### src/rtl/dispatch_ctrl_pkg.sv
// Shared widths, queue sizes and state encoding for the dispatch stage.
// Constants only; no logic.
package dispatch_ctrl_pkg;

  localparam int ILEN     = 6;
  localparam int RLEN     = 32;
  localparam int RBID     = 4;
  localparam int RS_SIZE  = 16;
  localparam int LSB_SIZE = 16;
  localparam int ROB_SIZE = 1 << RBID;

  localparam logic True  = 1'b1;
  localparam logic False = 1'b0;

  typedef enum logic {
    RUN   = 1'b0,
    FLUSH = 1'b1
  } disp_state_e;

endpackage

### src/rtl/credit_counter.sv
// Occupancy counter for one downstream queue; has_room is registered-state only (no bypass).
// Updates one edge after inc/dec; a flush load wins over inc/dec; frozen while en=0.
module credit_counter #(
  parameter int SIZE = 16
) (
  input  logic                   clk,
  input  logic                   rst,
  input  logic                   en,
  input  logic                   inc,
  input  logic                   dec,
  input  logic                   load,
  input  logic [$clog2(SIZE):0]  load_val,
  output logic [$clog2(SIZE):0]  cnt,
  output logic                   has_room
);

  localparam int CW = $clog2(SIZE) + 1;

  always_ff @(posedge clk) begin
    if (rst) begin
      cnt <= '0;
    end else if (en) begin
      if (load) begin
        cnt <= load_val;
      end else if (inc && !dec) begin
        cnt <= cnt + CW'(1);
      end else if (dec && !inc && cnt != '0) begin
        cnt <= cnt - CW'(1);
      end
    end
  end

  assign has_room = (cnt < CW'(SIZE));

  // A release with nothing outstanding means the neighbour lost track of its credits.
  assert property (@(posedge clk) disable iff (rst)
    (en && dec && !inc && !load) |-> (cnt != '0));

endmodule

### src/rtl/dispatch_ctrl.sv
// Single-entry dispatch stage routing decoded instructions to RS or LSB and allocating ROB tails.
// Insert flags fire the cycle after acceptance; dec_ready drops while the held entry lacks credits or during flush.
module dispatch_ctrl #(
  parameter int INS_W    = dispatch_ctrl_pkg::ILEN,
  parameter int XLEN     = dispatch_ctrl_pkg::RLEN,
  parameter int ROB_ID_W = dispatch_ctrl_pkg::RBID,
  parameter int RS_SIZE  = dispatch_ctrl_pkg::RS_SIZE,
  parameter int LSB_SIZE = dispatch_ctrl_pkg::LSB_SIZE,
  parameter int ROB_SIZE = dispatch_ctrl_pkg::ROB_SIZE
) (
  input  logic                       clk,
  input  logic                       rst,
  input  logic                       rdy,
  input  logic                       jp_wrong,
  input  logic                       dec_valid,
  output logic                       dec_ready,
  input  logic [INS_W-1:0]           dec_insty,
  input  logic                       dec_is_mem,
  input  logic                       dec_rs1_ready,
  input  logic                       dec_rs2_ready,
  input  logic [XLEN-1:0]            dec_reg1,
  input  logic [XLEN-1:0]            dec_reg2,
  input  logic [XLEN-1:0]            dec_imm,
  input  logic                       rs_issue,
  input  logic                       lsb_release,
  input  logic [$clog2(LSB_SIZE):0]  lsb_keep,
  input  logic                       rob_commit,
  output logic                       rs_ins_flag,
  output logic                       lsb_ins_flag,
  output logic                       rob_alloc,
  output logic [ROB_ID_W-1:0]        new_ROB_idx,
  output logic [INS_W-1:0]           out_insty,
  output logic                       out_rs1_ready,
  output logic                       out_rs2_ready,
  output logic [XLEN-1:0]            out_reg1,
  output logic [XLEN-1:0]            out_reg2,
  output logic [XLEN-1:0]            out_imm
);

  import dispatch_ctrl_pkg::*;

  localparam int RS_CW  = $clog2(RS_SIZE) + 1;
  localparam int LSB_CW = $clog2(LSB_SIZE) + 1;
  localparam int ROB_CW = $clog2(ROB_SIZE) + 1;

  typedef struct packed {
    logic [INS_W-1:0] insty;
    logic             is_mem;
    logic             rs1_ready;
    logic             rs2_ready;
    logic [XLEN-1:0]  reg1;
    logic [XLEN-1:0]  reg2;
    logic [XLEN-1:0]  imm;
  } hdr_t;

  disp_state_e         state, state_nxt;
  hdr_t                hold, dec_hdr;
  logic                hold_v;
  logic [ROB_ID_W-1:0] tail;
  logic                flush, disp, room;
  logic                rs_room, lsb_room, rob_room;
  logic [RS_CW-1:0]    rs_cnt;
  logic [LSB_CW-1:0]   lsb_cnt;
  logic [ROB_CW-1:0]   rob_cnt;

  assign dec_hdr = '{insty: dec_insty, is_mem: dec_is_mem, rs1_ready: dec_rs1_ready,
                     rs2_ready: dec_rs2_ready, reg1: dec_reg1, reg2: dec_reg2, imm: dec_imm};

  always_ff @(posedge clk) begin
    if (rst) begin
      state <= RUN;
    end else if (rdy) begin
      state <= state_nxt;
    end
  end

  // Credits are judged from registered counts only, so a release this cycle helps next cycle.
  always_comb begin
    state_nxt    = jp_wrong ? FLUSH : RUN;
    flush        = !rst && rdy && jp_wrong;
    room         = hold.is_mem ? lsb_room : rs_room;
    disp         = !rst && (state == RUN) && rdy && !jp_wrong && hold_v && room && rob_room;
    dec_ready    = !rst && (state == RUN) && rdy && !jp_wrong && (!hold_v || disp);
    rs_ins_flag  = disp && !hold.is_mem;
    lsb_ins_flag = disp && hold.is_mem;
    rob_alloc    = disp;
  end

  always_ff @(posedge clk) begin
    if (rst) begin
      hold_v <= False;
      hold   <= '0;
      tail   <= '0;
    end else if (rdy) begin
      if (jp_wrong) begin
        hold_v <= False;
        tail   <= '0;
      end else begin
        if (disp) tail <= tail + ROB_ID_W'(1);
        if (dec_valid && dec_ready) begin
          hold   <= dec_hdr;
          hold_v <= True;
        end else if (disp) begin
          hold_v <= False;
        end
      end
    end
  end

  credit_counter #(.SIZE(RS_SIZE)) u_rs_credit (
    .clk(clk), .rst(rst), .en(rdy), .inc(rs_ins_flag), .dec(rs_issue),
    .load(flush), .load_val('0), .cnt(rs_cnt), .has_room(rs_room)
  );

  // Committed stores survive a mispredict, so the LSB restarts from the surviving count.
  credit_counter #(.SIZE(LSB_SIZE)) u_lsb_credit (
    .clk(clk), .rst(rst), .en(rdy), .inc(lsb_ins_flag), .dec(lsb_release),
    .load(flush), .load_val(lsb_keep), .cnt(lsb_cnt), .has_room(lsb_room)
  );

  credit_counter #(.SIZE(ROB_SIZE)) u_rob_credit (
    .clk(clk), .rst(rst), .en(rdy), .inc(rob_alloc), .dec(rob_commit),
    .load(flush), .load_val('0), .cnt(rob_cnt), .has_room(rob_room)
  );

  assert property (@(posedge clk) disable iff (rst)
    (rs_cnt <= RS_CW'(RS_SIZE)) && (lsb_cnt <= LSB_CW'(LSB_SIZE)) && (rob_cnt <= ROB_CW'(ROB_SIZE)));

  assign new_ROB_idx   = tail;
  assign out_insty     = hold.insty;
  assign out_rs1_ready = hold.rs1_ready;
  assign out_rs2_ready = hold.rs2_ready;
  assign out_reg1      = hold.reg1;
  assign out_reg2      = hold.reg2;
  assign out_imm       = hold.imm;

endmodule

### config.mk
export PLATFORM = ihp-sg13g2
export DESIGN_NAME = dispatch_ctrl
export DESIGN_NICKNAME = d
export VERILOG_FILES = /design/src/rtl/dispatch_ctrl_pkg.sv /design/src/rtl/credit_counter.sv /design/src/rtl/dispatch_ctrl.sv
export SDC_FILE = /design/constraint.sdc
export NUM_CORES = 1
export LEC_CHECK = 0
export BUFFER_PORTS_ARGS = -buffer_cell sg13g2_buf_4
export CAP_MARGIN = 10
export CORE_AREA = 18 18 164 167
export CTS_CLUSTER_DIAMETER = 80
export DETAILED_ROUTE_END_ITERATION = 10
export DIE_AREA = 0 0 182 185
export GPL_ROUTABILITY_DRIVEN = 0
export PLACE_DENSITY = 0.87
export SYNTH_ARGS = -nofsm -noshare
export SYNTH_HDL_FRONTEND = slang
export SYNTH_SLANG_ARGS = --single-unit
### constraint.sdc
create_clock -name clk -period 2.4 [get_ports clk]
set_input_delay 0.24 -clock clk [delete_from_list [all_inputs] [get_ports clk]]
set_output_delay 0.24 -clock clk [all_outputs]
set_load 0.05 [all_outputs]
==> metrics.log, run 1 <==
[metrics] Worst-Skew Late Latency: 0.37 ns
[metrics] cell at the slowest stage of the critical path: sg13g2_dfrbpq_1
[metrics] Setup TNS Final: 0 ns
[metrics] die extent in y: about 190 um
[metrics] data required time at the worst endpoint: 2.62 ns
[metrics] number of placed instances with taps included: 1048
[metrics] RSZ-0062 raised after global routing: false
[metrics] most instantiated library cell after synthesis: sg13g2_nand2_1
[metrics] Worst Reg-to-Reg Cells: 9
[metrics] capturing instance or port of the critical path: out_imm[5]
[metrics] wire length on Metal4: ~1.2 mm
[metrics] drt first pass iters: 4
[metrics] wire length per cell: 26.96 um
[metrics] number of vias per cell after detailed routing: 5.504
[metrics] mean instance size in the synthesized netlist: about 15 um2
[metrics] delay of the slowest cell on the worst path: 0.22 ns
[metrics] cells after synthesis: about 790
[metrics] wire length of the first global-routing pass: 45.40 mm
[metrics] Seq/Total Area, Yosys: 52.80%
[metrics] number of sinks on the clock net: 126
[metrics] cell taking the most area after synthesis: sg13g2_dfrbpq_1
[metrics] total congestion overflow after global routing: 0
[metrics] Seq cells post-synth: 126
[metrics] peak supply drop: 4.454 mV
[metrics] synth-to-layout area growth: 42.60%
[metrics] critical path endpoint category: flip-flop
[metrics] number of maximum-capacitance constraint violations: 0
[metrics] post-cts hold buffer count: 0
[metrics] number of port buffers: 229
[metrics] Worst-Margin Slew: 0.3753 ns
[metrics] clock slew seen by the registers of the worst setup and hold paths: 0.03 ns
[metrics] DRC Markers: 0
[metrics] setup slack of the most critical reg-to-reg path: 0.72 ns
[metrics] maximum number of pins on one net before global-route repair: 17
[metrics] fillcell total: 857
[metrics] overall routed net length: 29.63 mm
[metrics] antenna violations before repair: 0
[metrics] portion of synthesized cell area occupied by the leading cell type: 52.80%
[metrics] relative max-transition margin: 85.03%
[metrics] data arrival time of the critical path: 1.90 ns
[metrics] RR Endpoint: out_imm[5]
[metrics] DR vias: 6049
[metrics] fraction of layout instances using a drive strength above 1: a little over a quarter
[metrics] cell internal power dissipation: 5.059 mW
[metrics] cell area after placement: 0.01516 mm2
[metrics] PwrDens: 367.0 mW/mm2
[metrics] GRT Total Usage: a little under an eighth
[metrics] Rows: 39
[metrics] Most Frequent Cell on Critical Path: sg13g2_buf_1
[metrics] half-perimeter wire length after placement: 21.86 mm
[metrics] list of cells traversed by the critical path: mux2_1, o21ai_1, and3_1, and2_1, buf_8, buf_1, buf_1, nand2_1, a21oi_1
[metrics] kind of critical path: reg2reg
[metrics] post-place setup slack: 0.7825 ns
[metrics] Metal3 WL: 11.49 mm
[metrics] ratio of final minimum period to clock period: 70.01%
[metrics] Metal2 Routed Length: 16.92 mm
[metrics] number of global-route vias before repair: 6163
[metrics] Iter 0 DRT Violations: 380
[metrics] Post-synth top flop: sg13g2_dfrbpq_1
[metrics] post-layout instance area: 0.01667 mm2
[metrics] TritonCTS clock tree: done
[metrics] final count of hold timing violations: 0
[metrics] critical path startpoint: hold[98]
[metrics] switching component of the power: 1.060 mW
[metrics] ranking of synthesized cells by area: sg13g2_dfrbpq_1, sg13g2_nand2_1, sg13g2_a21oi_1
[metrics] sequential power share: 47.9%
[metrics] logic gate share of total power: 6.4%
[metrics] final net count: 1217
[metrics] Power Total: 6.119 mW
[metrics] post-route non-filler standard cell count: 1099
[metrics] ranking of synthesized cells by instance count: sg13g2_nand2_1, sg13g2_buf_1, sg13g2_a21oi_1
[metrics] status: finished with violations
[metrics] maximum clock path buffer count: 3
[metrics] well-tap cell count: 0
[metrics] Fin Hold WS: 0.04435 ns
[metrics] final setup slack of the worst path: 0.7198 ns
[metrics] pins over their fanout limit: 1
[metrics] utilization after layout: 77.75%
[metrics] post-detailed-route count of antenna-violating nets: 0
[metrics] die outline area: 0.03367 mm2
[metrics] share of total power in the clock network: 45.6%
[metrics] highest routing layer actually used: Metal4
[metrics] initial core utilization: a little over half
[metrics] maximum frequency from static timing analysis: 0.5952 GHz
[metrics] number of buffers added for setup after CTS: 0
[metrics] Hold/Removal Path Class: in2reg
[metrics] Max Slew Vio Count: 0
[metrics] clk_skew: 0.01091 ns
[metrics] peak fanout along the critical path: 7
[metrics] Clock Tree Root: sg13g2_buf_8
[metrics] startpoint kind of the worst setup timing path: flip-flop
[metrics] violations in the final reports: max-fanout violations
[metrics] yosys synthesis warning count: 1
[metrics] switching power as a share of total power: 17.32%
[metrics] endpoints failing setup: 0
[metrics] Post-Syn Area: 0.01169 mm2
[metrics] Placeable Area: 0.02144 mm2
[metrics] Max H-tree Level: 5
[metrics] total of cells resized after clock tree synthesis: 0
[metrics] Die Width: 182 um
[metrics] Distinct cells, synth: 36
[metrics] start of the worst register-to-register path: hold[98]
[metrics] leakage: about 450 nW
[metrics] n_diodes: 0
[metrics] TritonCTS buffer count: 49
[metrics] clock period minus final worst setup slack: 1.680 ns
[metrics] I/O Pins: between 200 and 250
-- cell usage in the layout, fill, tap and decap left out, types with 3 or more instances in the layout --
cell	n
sg13g2_buf_4	229
sg13g2_xnor2_1	3
sg13g2_a221oi_1	4
sg13g2_xor2_1	3
sg13g2_dfrbpq_1	126
sg13g2_and3_1	4
sg13g2_and2_1	4
sg13g2_a22oi_1	6
sg13g2_nor2_1	16
sg13g2_buf_1	59
sg13g2_tiehi	126
sg13g2_nor3_1	10
sg13g2_nand4_1	8
sg13g2_a21oi_1	129
sg13g2_nand2b_1	11
sg13g2_o21ai_1	25
sg13g2_buf_16	16
sg13g2_nand3_1	9
sg13g2_mux2_1	4
sg13g2_or4_1	3
sg13g2_buf_8	34
sg13g2_or2_1	6
sg13g2_nand2_1	234
sg13g2_inv_2	3
sg13g2_inv_1	13
-- kinds of logic after synthesis --
logic type      after synthesis  share of synthesized area, %
buf+inv                     166                         11.21
xor+xnor                      6                        0.7450
flops                       126                         52.80
other cells                   1                       0.06208
simple gates                315                         21.20
compound gates              167                         13.36
mux                           4                        0.6208
-- sequential cells by signal, indices dropped and copies added, names as in the netlist, 4 cells and up --
name,flops
new_ROB_idx,4
u_lsb_credit.cnt,5
u_rob_credit.cnt,5
out_insty,6
out_reg2,32
out_reg1,32
u_rs_credit.cnt,5
out_imm,32
-- area by class of cell --
class                   count  area (um2)  share of cell area (%)
clock buffers              49        1504                   9.023
flip-flops and latches    126        6173                   37.03
multi-input cells         492        4200                   25.20
tie cells                 126       914.5                   5.485
repair buffers            289        3776                   22.65
inverters                  15       92.53                  0.5551
clock inverters             2       10.89                 0.06530
-- critical path: cells and delay by family (launching register included) --
family | cells | cell delay, ns
buffers and inverters | 3 | 0.46
AOI/OAI and AO/OA | 2 | 0.21
DFF | 1 | 0.22
muxes | 1 | 0.21
and+or+nand+nor | 3 | 0.44
-- power by group through the flow --
stage / Combinational [mW] / Sequential, mW / Clock, mW
after floorplan: 0.220 / 2.94 / 0
after global placement: 0.377 / 2.95 / 0
after detailed placement: 0.382 / 2.95 / 0
after CTS: 0.388 / 2.93 / 2.80
after global routing: 0.429 / 2.94 / 2.91
final: 0.394 / 2.93 / 2.79
-- how the worst min path moves through the flow --
stage,startpoint,end,slack (ns),cells past startpoint
2_1_floorplan,out_imm[0],out_imm[0],0.28,2
3_3_place_gp,out_reg2[27],out_reg2[27],0.29,2
3_5_place_dp,out_imm[21],out_imm[21],0.29,2
4_1_cts,dec_reg1[12],out_reg1[12],0.02,3
5_1_grt,dec_reg2[9],out_reg2[9],0.02,3
6_report,dec_reg2[9],out_reg2[9],0.04,3
-- layer usage --
layer | vias up | GRT usage [%]
Metal5 | - | 0
Metal4 | 0 | 0.4103
Metal3 | 182 | 16.01
Metal2 | 2782 | 33.88
Metal1 | 3085 | -
Power figures use the tool's default switching activity.
==> inputs of run 2 (changes only) <==
--- a/config.mk
+++ b/config.mk
@@ -7,12 +7,12 @@
 export LEC_CHECK = 0
 export BUFFER_PORTS_ARGS = -buffer_cell sg13g2_buf_4
 export CAP_MARGIN = 10
-export CORE_AREA = 18 18 164 167
+export CORE_AREA = 18 18 177 180
 export CTS_CLUSTER_DIAMETER = 80
 export DETAILED_ROUTE_END_ITERATION = 10
-export DIE_AREA = 0 0 182 185
+export DIE_AREA = 0 0 195 198
 export GPL_ROUTABILITY_DRIVEN = 0
-export PLACE_DENSITY = 0.87
+export PLACE_DENSITY = 0.77
 export SYNTH_ARGS = -nofsm -noshare
 export SYNTH_HDL_FRONTEND = slang
 export SYNTH_SLANG_ARGS = --single-unit
==> constraint.sdc (replaced) <==
create_clock -name clk -period 1.4 [get_ports clk]
set_input_delay 0.14 -clock clk [delete_from_list [all_inputs] [get_ports clk]]
set_output_delay 0.14 -clock clk [all_outputs]
set_load 0.05 [all_outputs]
==> metrics.log, run 2 (synthesis gave the netlist of run 1 again) <==
[metrics] status: finished with violations
[metrics] violations in the final reports: max-fanout violations
[metrics] data required time at the worst endpoint: 1.26 ns (-1.36 ns)
[metrics] utilization after layout: 74.99% (-2.8 points)
[metrics] I/O Pins: 230 (unchanged)
[metrics] die extent in y: 198 um (+7.0%)
[metrics] Power Total: 10.70 mW (+75%)
[metrics] Hold/Removal Path Class: in2reg
[metrics] clock slew seen by the registers of the worst setup and hold paths: 0.02 ns (about the same)
[metrics] critical path startpoint: hold[98]
[metrics] Max Slew Vio Count: 0 (unchanged)
[metrics] Max H-tree Level: 5 (unchanged)
[metrics] drt first pass iters: 5 (+1)
[metrics] fraction of layout instances using a drive strength above 1: 26.73% (+0.71 points)
[metrics] n_diodes: 0 (unchanged)
[metrics] Placeable Area: 0.02515 mm2 (+17%)
[metrics] GRT Metal2 Usage: 31.70% (-2.2 points)
[metrics] clock period minus final worst setup slack: about 1.4 ns
[metrics] data arrival time of the critical path: 1.22 ns (-0.68 ns)
[metrics] Iter 0 DRT Violations: 396 (+4.2%)
[metrics] final net count: 1345 (+11%)
[metrics] relative max-transition margin: 91.74% (+6.7 points)
[metrics] setup slack of the most critical reg-to-reg path: 0.05 ns (-0.67 ns)
[metrics] Worst Reg-to-Reg Cells: 8 (-1)
[metrics] peak supply drop: 45.10 mV (+910%)
[metrics] number of global-route vias before repair: 6659 (+8.0%)
[metrics] post-detailed-route count of antenna-violating nets: 0 (unchanged)
[metrics] maximum clock path buffer count: 3 (unchanged)
[metrics] Worst-Margin Slew: 0.2071 ns (-0.1682 ns)
[metrics] well-tap cell count: 0 (unchanged)
[metrics] Clock Tree Root: sg13g2_buf_8
[metrics] endpoints failing setup: 0 (unchanged)
[metrics] number of instances on the worst hold path: 3 (unchanged)
[metrics] number of port buffers: 229 (unchanged)
[metrics] maximum frequency from static timing analysis: 0.7333 GHz
[metrics] half-perimeter wire length after placement: 21.41 mm (-2.1%)
[metrics] DR vias: 6646 (+9.9%)
[metrics] synth-to-layout area growth: 61.31%
[metrics] RR Endpoint: u_rob_credit.cnt[3]
[metrics] total congestion overflow after global routing: 0 (unchanged)
[metrics] PwrDens: 567.2 mW/mm2 (+55%)
[metrics] peak fanout along the critical path: 3 (-4)
[metrics] TritonCTS clock tree: done
[metrics] start point of the worst hold path: lsb_keep[0]
[metrics] wire length of the first global-routing pass: 49.23 mm (+8.5%)
[metrics] fraction of Metal4 tracks used by global routing: 0.7302% (+0.32 points)
[metrics] Die Width: 195 um (+7.1%)
[metrics] fillcell total: 1003 (+17%)
[metrics] RSZ-0062 raised after global routing: true
[metrics] number of sinks on the clock net: 126 (unchanged)
[metrics] fraction of Metal3 tracks used by global routing: 14.76% (-1.3 points)
[metrics] DRC Markers: 0 (unchanged)
[metrics] wire length per cell: 26.69 um (-1.0%)
[metrics] ratio of final minimum period to clock period: roughly 97%
[metrics] number of vias per cell after detailed routing: 5.416 (-1.6%)
[metrics] die outline area: 0.03861 mm2 (+15%)
[metrics] start of the worst register-to-register path: hold[98]
[metrics] clk_skew: 0.01537 ns (+0.004458 ns)
[metrics] Rows: 42 (+7.7%)
[metrics] startpoint kind of the worst setup timing path: flip-flop
[metrics] pins over their fanout limit: 1 (unchanged)
[metrics] Worst-Skew Late Latency: 0.38 ns (about the same)
[metrics] kind of critical path: reg2out
[metrics] most utilized layer in the global route result: Metal2
[metrics] commonest non-fill, non-tap cell in the layout: sg13g2_buf_4
[metrics] number of maximum-capacitance constraint violations: 0 (unchanged)
[metrics] final count of hold timing violations: 0 (unchanged)
[metrics] Worst Hold Endpoint: u_lsb_credit.cnt[0]
[metrics] critical path endpoint category: output pin
[metrics] maximum number of pins on one net before global-route repair: 17 (unchanged)
[metrics] TritonCTS buffer count: 49 (unchanged)
[metrics] leakage: 593.0 nW (+32%)
[metrics] most frequent cells in the layout: sg13g2_buf_4, sg13g2_nand2_1, sg13g2_a21oi_1
[metrics] initial core utilization: 46.49% (-8.0 points)
[metrics] antenna violations before repair: 0 (unchanged)
[metrics] GRT Total Usage: 11.23% (-0.73 points)
[metrics] overall routed net length: 32.75 mm (+11%)
[run 2: cell count changes in the layout (fill, tap and decap cells not counted), sizes merged]
cell,delta
dlygate4sd3,+107
buf,+21
[run 2: area by class of cell]
| class | instances | area, um2 | share of cell area [%] |
|---|---|---|---|
| Inverter | 15 | 97.98 | 0.5196 |
| Tie cell | 126 | 914.5 | 4.849 |
| Timing Repair Buffer | 417 | 5902 | 31.30 |
| Clock inverter | 2 | 10.89 | 0.05773 |
| Sequential cell | 126 | 6174 | 32.74 |
| Multi-Input combinational cell | 492 | 4253 | 22.55 |
| Clock buffer | 49 | 1504 | 7.977 |
[run 2: worst max-delay path by stage]
| stage | slack, ns | endpoint |
|---|---|---|
| 3_5_place_dp | 0.03 | out_imm[5] |
| 4_1_cts | -0.006 | u_rob_credit.cnt[3] |
| 2_1_floorplan | 0.03 | out_insty[0] |
| 3_3_place_gp | 0.08 | out_reg2[11] |
| 5_1_grt | -0.04 | u_lsb_credit.cnt[3] |
| 6_report | 0.04 | rob_alloc |
[run 2: repair_timing]
action                                  4_1_cts  5_1_grt
endpoints found under the setup margin        2       81
pin swaps                                     2        8
gates resized for setup                       6       27
hold endpoints to repair                    107        0
setup buffers                                 3        2
hold buffers                                107        0
[run 2: stage by stage]
stage | area (um2) | TNS, ns | hold slack [ns] | cells | setup WS, ns
2_1_floorplan | 12600 | 0 | 0.2458 | 910 | 0.03196
3_3_place_gp | 15380 | 0 | 0.2891 | 1064 | 0.08166
3_5_place_dp | 15380 | 0 | 0.2917 | 1064 | 0.02773
4_1_cts | 18690 | -0.005920 | 0.007726 | 1225 | -0.005920
5_1_grt | 18860 | -0.08552 | 0.01101 | 1227 | -0.04336
6_report | 18860 | 0 | 0.01593 | 1227 | 0.03625
[run 2: power breakdown]
| group | total [mW] | switching [mW] | internal (mW) |
|---|---|---|---|
| logic | 0.910 | 0.430 | 0.481 |
| registers | 5.03 | 0.0404 | 4.99 |
| clock network | 4.76 | 1.37 | 3.39 |
| total | 10.7 | 1.84 | 8.85 |
[run 2: layer usage]
layer / vias up / routed length (um)
Metal1: 3347 / -
Metal2: 3087 / 18730
Metal3: 212 / 12500
Metal4: 0 / 1520
Metal5: - / 0
[run 2: critical path, cell delays in order, from the launching register on]
cell	delay, ns
sg13g2_dfrbpq_2	0.18
sg13g2_mux2_1	0.16
sg13g2_buf_2	0.09
sg13g2_or4_1	0.23
sg13g2_inv_4	0.05
sg13g2_buf_8	0.08
sg13g2_buf_16	0.07
==> inputs of run 3 (changes only) <==
--- a/config.mk
+++ b/config.mk
@@ -12,6 +12,7 @@
 export DETAILED_ROUTE_END_ITERATION = 10
 export DIE_AREA = 0 0 195 198
 export GPL_ROUTABILITY_DRIVEN = 0
+export GPL_TIMING_DRIVEN = 0
 export PLACE_DENSITY = 0.77
 export SYNTH_ARGS = -nofsm -noshare
 export SYNTH_HDL_FRONTEND = slang
==> metrics.log, run 3 (synthesis gave the netlist of run 1 again) <==
[metrics] status: finished with violations
[metrics] violations in the final reports: max-fanout violations, negative setup slack
[metrics] post-route non-filler standard cell count: 1343 (+9.5%)
[metrics] Worst-Margin Slew: 0.3478 ns (+0.1406 ns)
[metrics] wire length of the first global-routing pass: 53.24 mm (+8.1%)
[metrics] Power Total: 10.85 mW (+1.4%)
[metrics] clk_skew: 0.01206 ns (-0.003310 ns)
[metrics] peak supply drop: 18.88 mV (-58%)
[metrics] sequential power share: 46.2% (-0.8 points)
[metrics] Die Width: 195 um (unchanged)
[metrics] Max Slew Vio Count: 0 (unchanged)
[metrics] switching component of the power: 1.931 mW (+4.8%)
[metrics] Rows: 42 (unchanged)
[metrics] Hold/Removal Path Class: in2reg
[metrics] antenna violations before repair: 0 (unchanged)
[metrics] delay of the slowest cell on the worst path: 0.20 ns (-0.03 ns)
[metrics] fraction of layout instances using a drive strength above 1: 29.34% (+2.6 points)
[metrics] overall routed net length: 36.00 mm (+9.9%)
[metrics] ratio of final minimum period to clock period: 100.2% (+2.8 points)
[metrics] synth-to-layout area growth: 74.33%
[metrics] I/O Pins: 230 (unchanged)
[metrics] startpoint kind of the worst setup timing path: flip-flop
[metrics] pins over their fanout limit: 1 (unchanged)
[metrics] GRT Total Usage: 12.17% (+0.93 points)
[metrics] GRT Metal2 Usage: 34.06% (+2.4 points)
[metrics] kind of critical path: reg2reg
[metrics] post-detailed-route count of antenna-violating nets: 0 (unchanged)
[metrics] logic gate share of total power: 9.4% (+0.9 points)
[metrics] RSZ-0062 raised after global routing: true
[metrics] DRC Markers: 0 (unchanged)
[metrics] maximum frequency from static timing analysis: 0.7129 GHz (-2.8%)
[metrics] number of sinks on the clock net: 126 (unchanged)
[metrics] most frequent cells in the layout: sg13g2_buf_4, sg13g2_nand2_1, sg13g2_buf_1
[metrics] DR vias: 7161 (+7.7%)
[metrics] Clock Tree Root: sg13g2_buf_8
[metrics] share of total power in the clock network: 44.3% (-0.2 points)
[metrics] die outline area: 0.03861 mm2 (unchanged)
[metrics] die extent in y: 198 um (unchanged)
[metrics] switching power as a share of total power: 17.80% (+0.57 points)
[metrics] data arrival time of the critical path: 1.63 ns (+0.41 ns)
[metrics] fraction of Metal4 tracks used by global routing: 0.6143% (-0.12 points)
[metrics] cell internal power dissipation: 8.917 mW (+0.73%)
[metrics] well-tap cell count: 0 (unchanged)
[metrics] PwrDens: 532.3 mW/mm2 (-6.2%)
[metrics] commonest non-fill, non-tap cell in the layout: sg13g2_buf_4
[metrics] final count of hold timing violations: 0 (unchanged)
[metrics] TritonCTS clock tree: done
[metrics] Iter 0 DRT Violations: 405 (+2.3%)
[metrics] number of maximum-capacitance constraint violations: 0 (unchanged)
[metrics] list of cells traversed by the critical path: mux2_1, o21ai_1, and3_2, and2_1, buf_8, buf_1, buf_8, nand2_1, a21oi_2
[metrics] most utilized layer in the global route result: Metal2
[metrics] number of placed instances with taps included: 1177 (+11%)
[metrics] final setup slack of the worst path: -0.002691 ns (-0.03894 ns)
[metrics] clock slew seen by the registers of the worst setup and hold paths: 0.03 ns (about the same)
[metrics] number of port buffers: 226 (-1.3%)
[metrics] critical path endpoint category: flip-flop
[metrics] cell at the slowest stage of the critical path: sg13g2_dfrbpq_2
[metrics] Max H-tree Level: 5 (unchanged)
[metrics] number of global-route vias before repair: 7096 (+6.6%)
[metrics] final net count: 1461 (+8.6%)
[metrics] maximum number of pins on one net before global-route repair: 17 (unchanged)
[metrics] initial core utilization: 46.49% (unchanged)
[metrics] Worst-Skew Late Latency: 0.37 ns (about the same)
[metrics] wire length per cell: 26.80 um (+0.43%)
[metrics] endpoints failing setup: 2 (+2)
[metrics] half-perimeter wire length after placement: 22.47 mm (+4.9%)
[metrics] data required time at the worst endpoint: 1.63 ns (+0.37 ns)
[metrics] peak fanout along the critical path: 8 (+5)
[metrics] n_diodes: 0 (unchanged)
[metrics] Most Frequent Cell on Critical Path: sg13g2_buf_8
[metrics] TritonCTS buffer count: 49 (unchanged)
[metrics] post-place setup slack: -0.5131 ns (-0.5409 ns)
[metrics] clock period minus final worst setup slack: 1.403 ns (+0.03894 ns)
[metrics] drt first pass iters: 4 (-1)
[metrics] leakage: 521.5 nW (-12%)
[metrics] fraction of Metal3 tracks used by global routing: 16.31% (+1.6 points)
[metrics] Placeable Area: 0.02515 mm2 (unchanged)
[metrics] total congestion overflow after global routing: 0 (unchanged)
[metrics] maximum clock path buffer count: 3 (unchanged)
[metrics] number of vias per cell after detailed routing: 5.332 (-1.6%)
[metrics] relative max-transition margin: 86.13% (-5.6 points)
==> run 3: cell types whose count changed in the layout (fill, tap and decap cells not counted), moves of 3 or more <==
cell and delta:
sg13g2_buf_1 +99, sg13g2_nand2_1 -27, sg13g2_nand2_2 +27, sg13g2_a21oi_1 -22
sg13g2_a21oi_2 +22, sg13g2_buf_16 +9, sg13g2_buf_8 +7, sg13g2_buf_4 +4
sg13g2_buf_2 -3, sg13g2_dfrbpq_1 -3, sg13g2_dfrbpq_2 +3
==> run 3: worst max-delay path, delay by kind of cell, from the launching register on <==
kind | cells | cell delay, ns
AOI/OAI and AO/OA | 2 | 0.21
muxes | 1 | 0.18
and+or+nand+nor | 3 | 0.34
buffers and inverters | 3 | 0.32
DFF | 1 | 0.20
==> run 3: final timing paths <==
| check | from | to | slack [ns] | cells after the start |
|---|---|---|---|---|
| worst max-delay path | hold[98] | out_imm[8] | -0.003 | 9 |
| worst min-delay path | rdy | u_rs_credit.cnt[2] | 0.001 | 3 |
| worst max register to register | hold[98] | out_imm[8] | -0.003 | 9 |
| worst min register to register | out_reg1[30] | out_reg1[30] | 0.29 | 2 |
==> run 3: timing repair <==
item                                   4_1_cts  5_1_grt
setup buffers                                8        3
endpoints found under the hold margin      106        0
setup endpoints to repair                  106      101
hold buffers                               106        0
pin swaps                                    6       29
gates resized for setup                     46      109
==> run 3: cell type report <==
cell class / count / area (um2)
Tie cell: 126 / 914.5
Buffer: 149 / 1381
Timing Repair Buffer: 384 / 5842
Clock inverter: 2 / 10.89
Clock buffer: 49 / 1504
Fill cell: 936 / 4768
Inverter: 15 / 92.53
Sequential cell: 126 / 6180
Multi-Input combinational cell: 492 / 4454
==> run 3: power by group through the flow <==
stage | combinational (mW) | sequential, mW | clock, mW
2_1_floorplan | 0.377 | 5.05 | 0
4_1_cts | 0.940 | 5.01 | 4.79
3_3_place_gp | 0.687 | 5.05 | 0
5_1_grt | 1.09 | 5.02 | 5.02
6_report | 1.02 | 5.02 | 4.81
3_5_place_dp | 0.715 | 5.05 | 0
==> run 3: per-stage QoR <==
stage	setup TNS [ns]	util [%]	hold slack [ns]	cell area [um2]
3_5_place_dp	-28.25	64.32	0.2871	16180
3_3_place_gp	-6.070	63.14	0.2834	15880
5_1_grt	-0.9232	81.04	0.002752	20380
6_report	-0.004885	81.04	0.001376	20380
4_1_cts	-0.01440	78.45	0.0008589	19730
2_1_floorplan	0	-	0.2458	12600
==> run 3: per-layer routing <==
metal   routed length [um]  up-vias
Metal5                   5        -
Metal3               13570      267
Metal2               20440     3306
Metal1                   -     3586
Metal4                1976        2
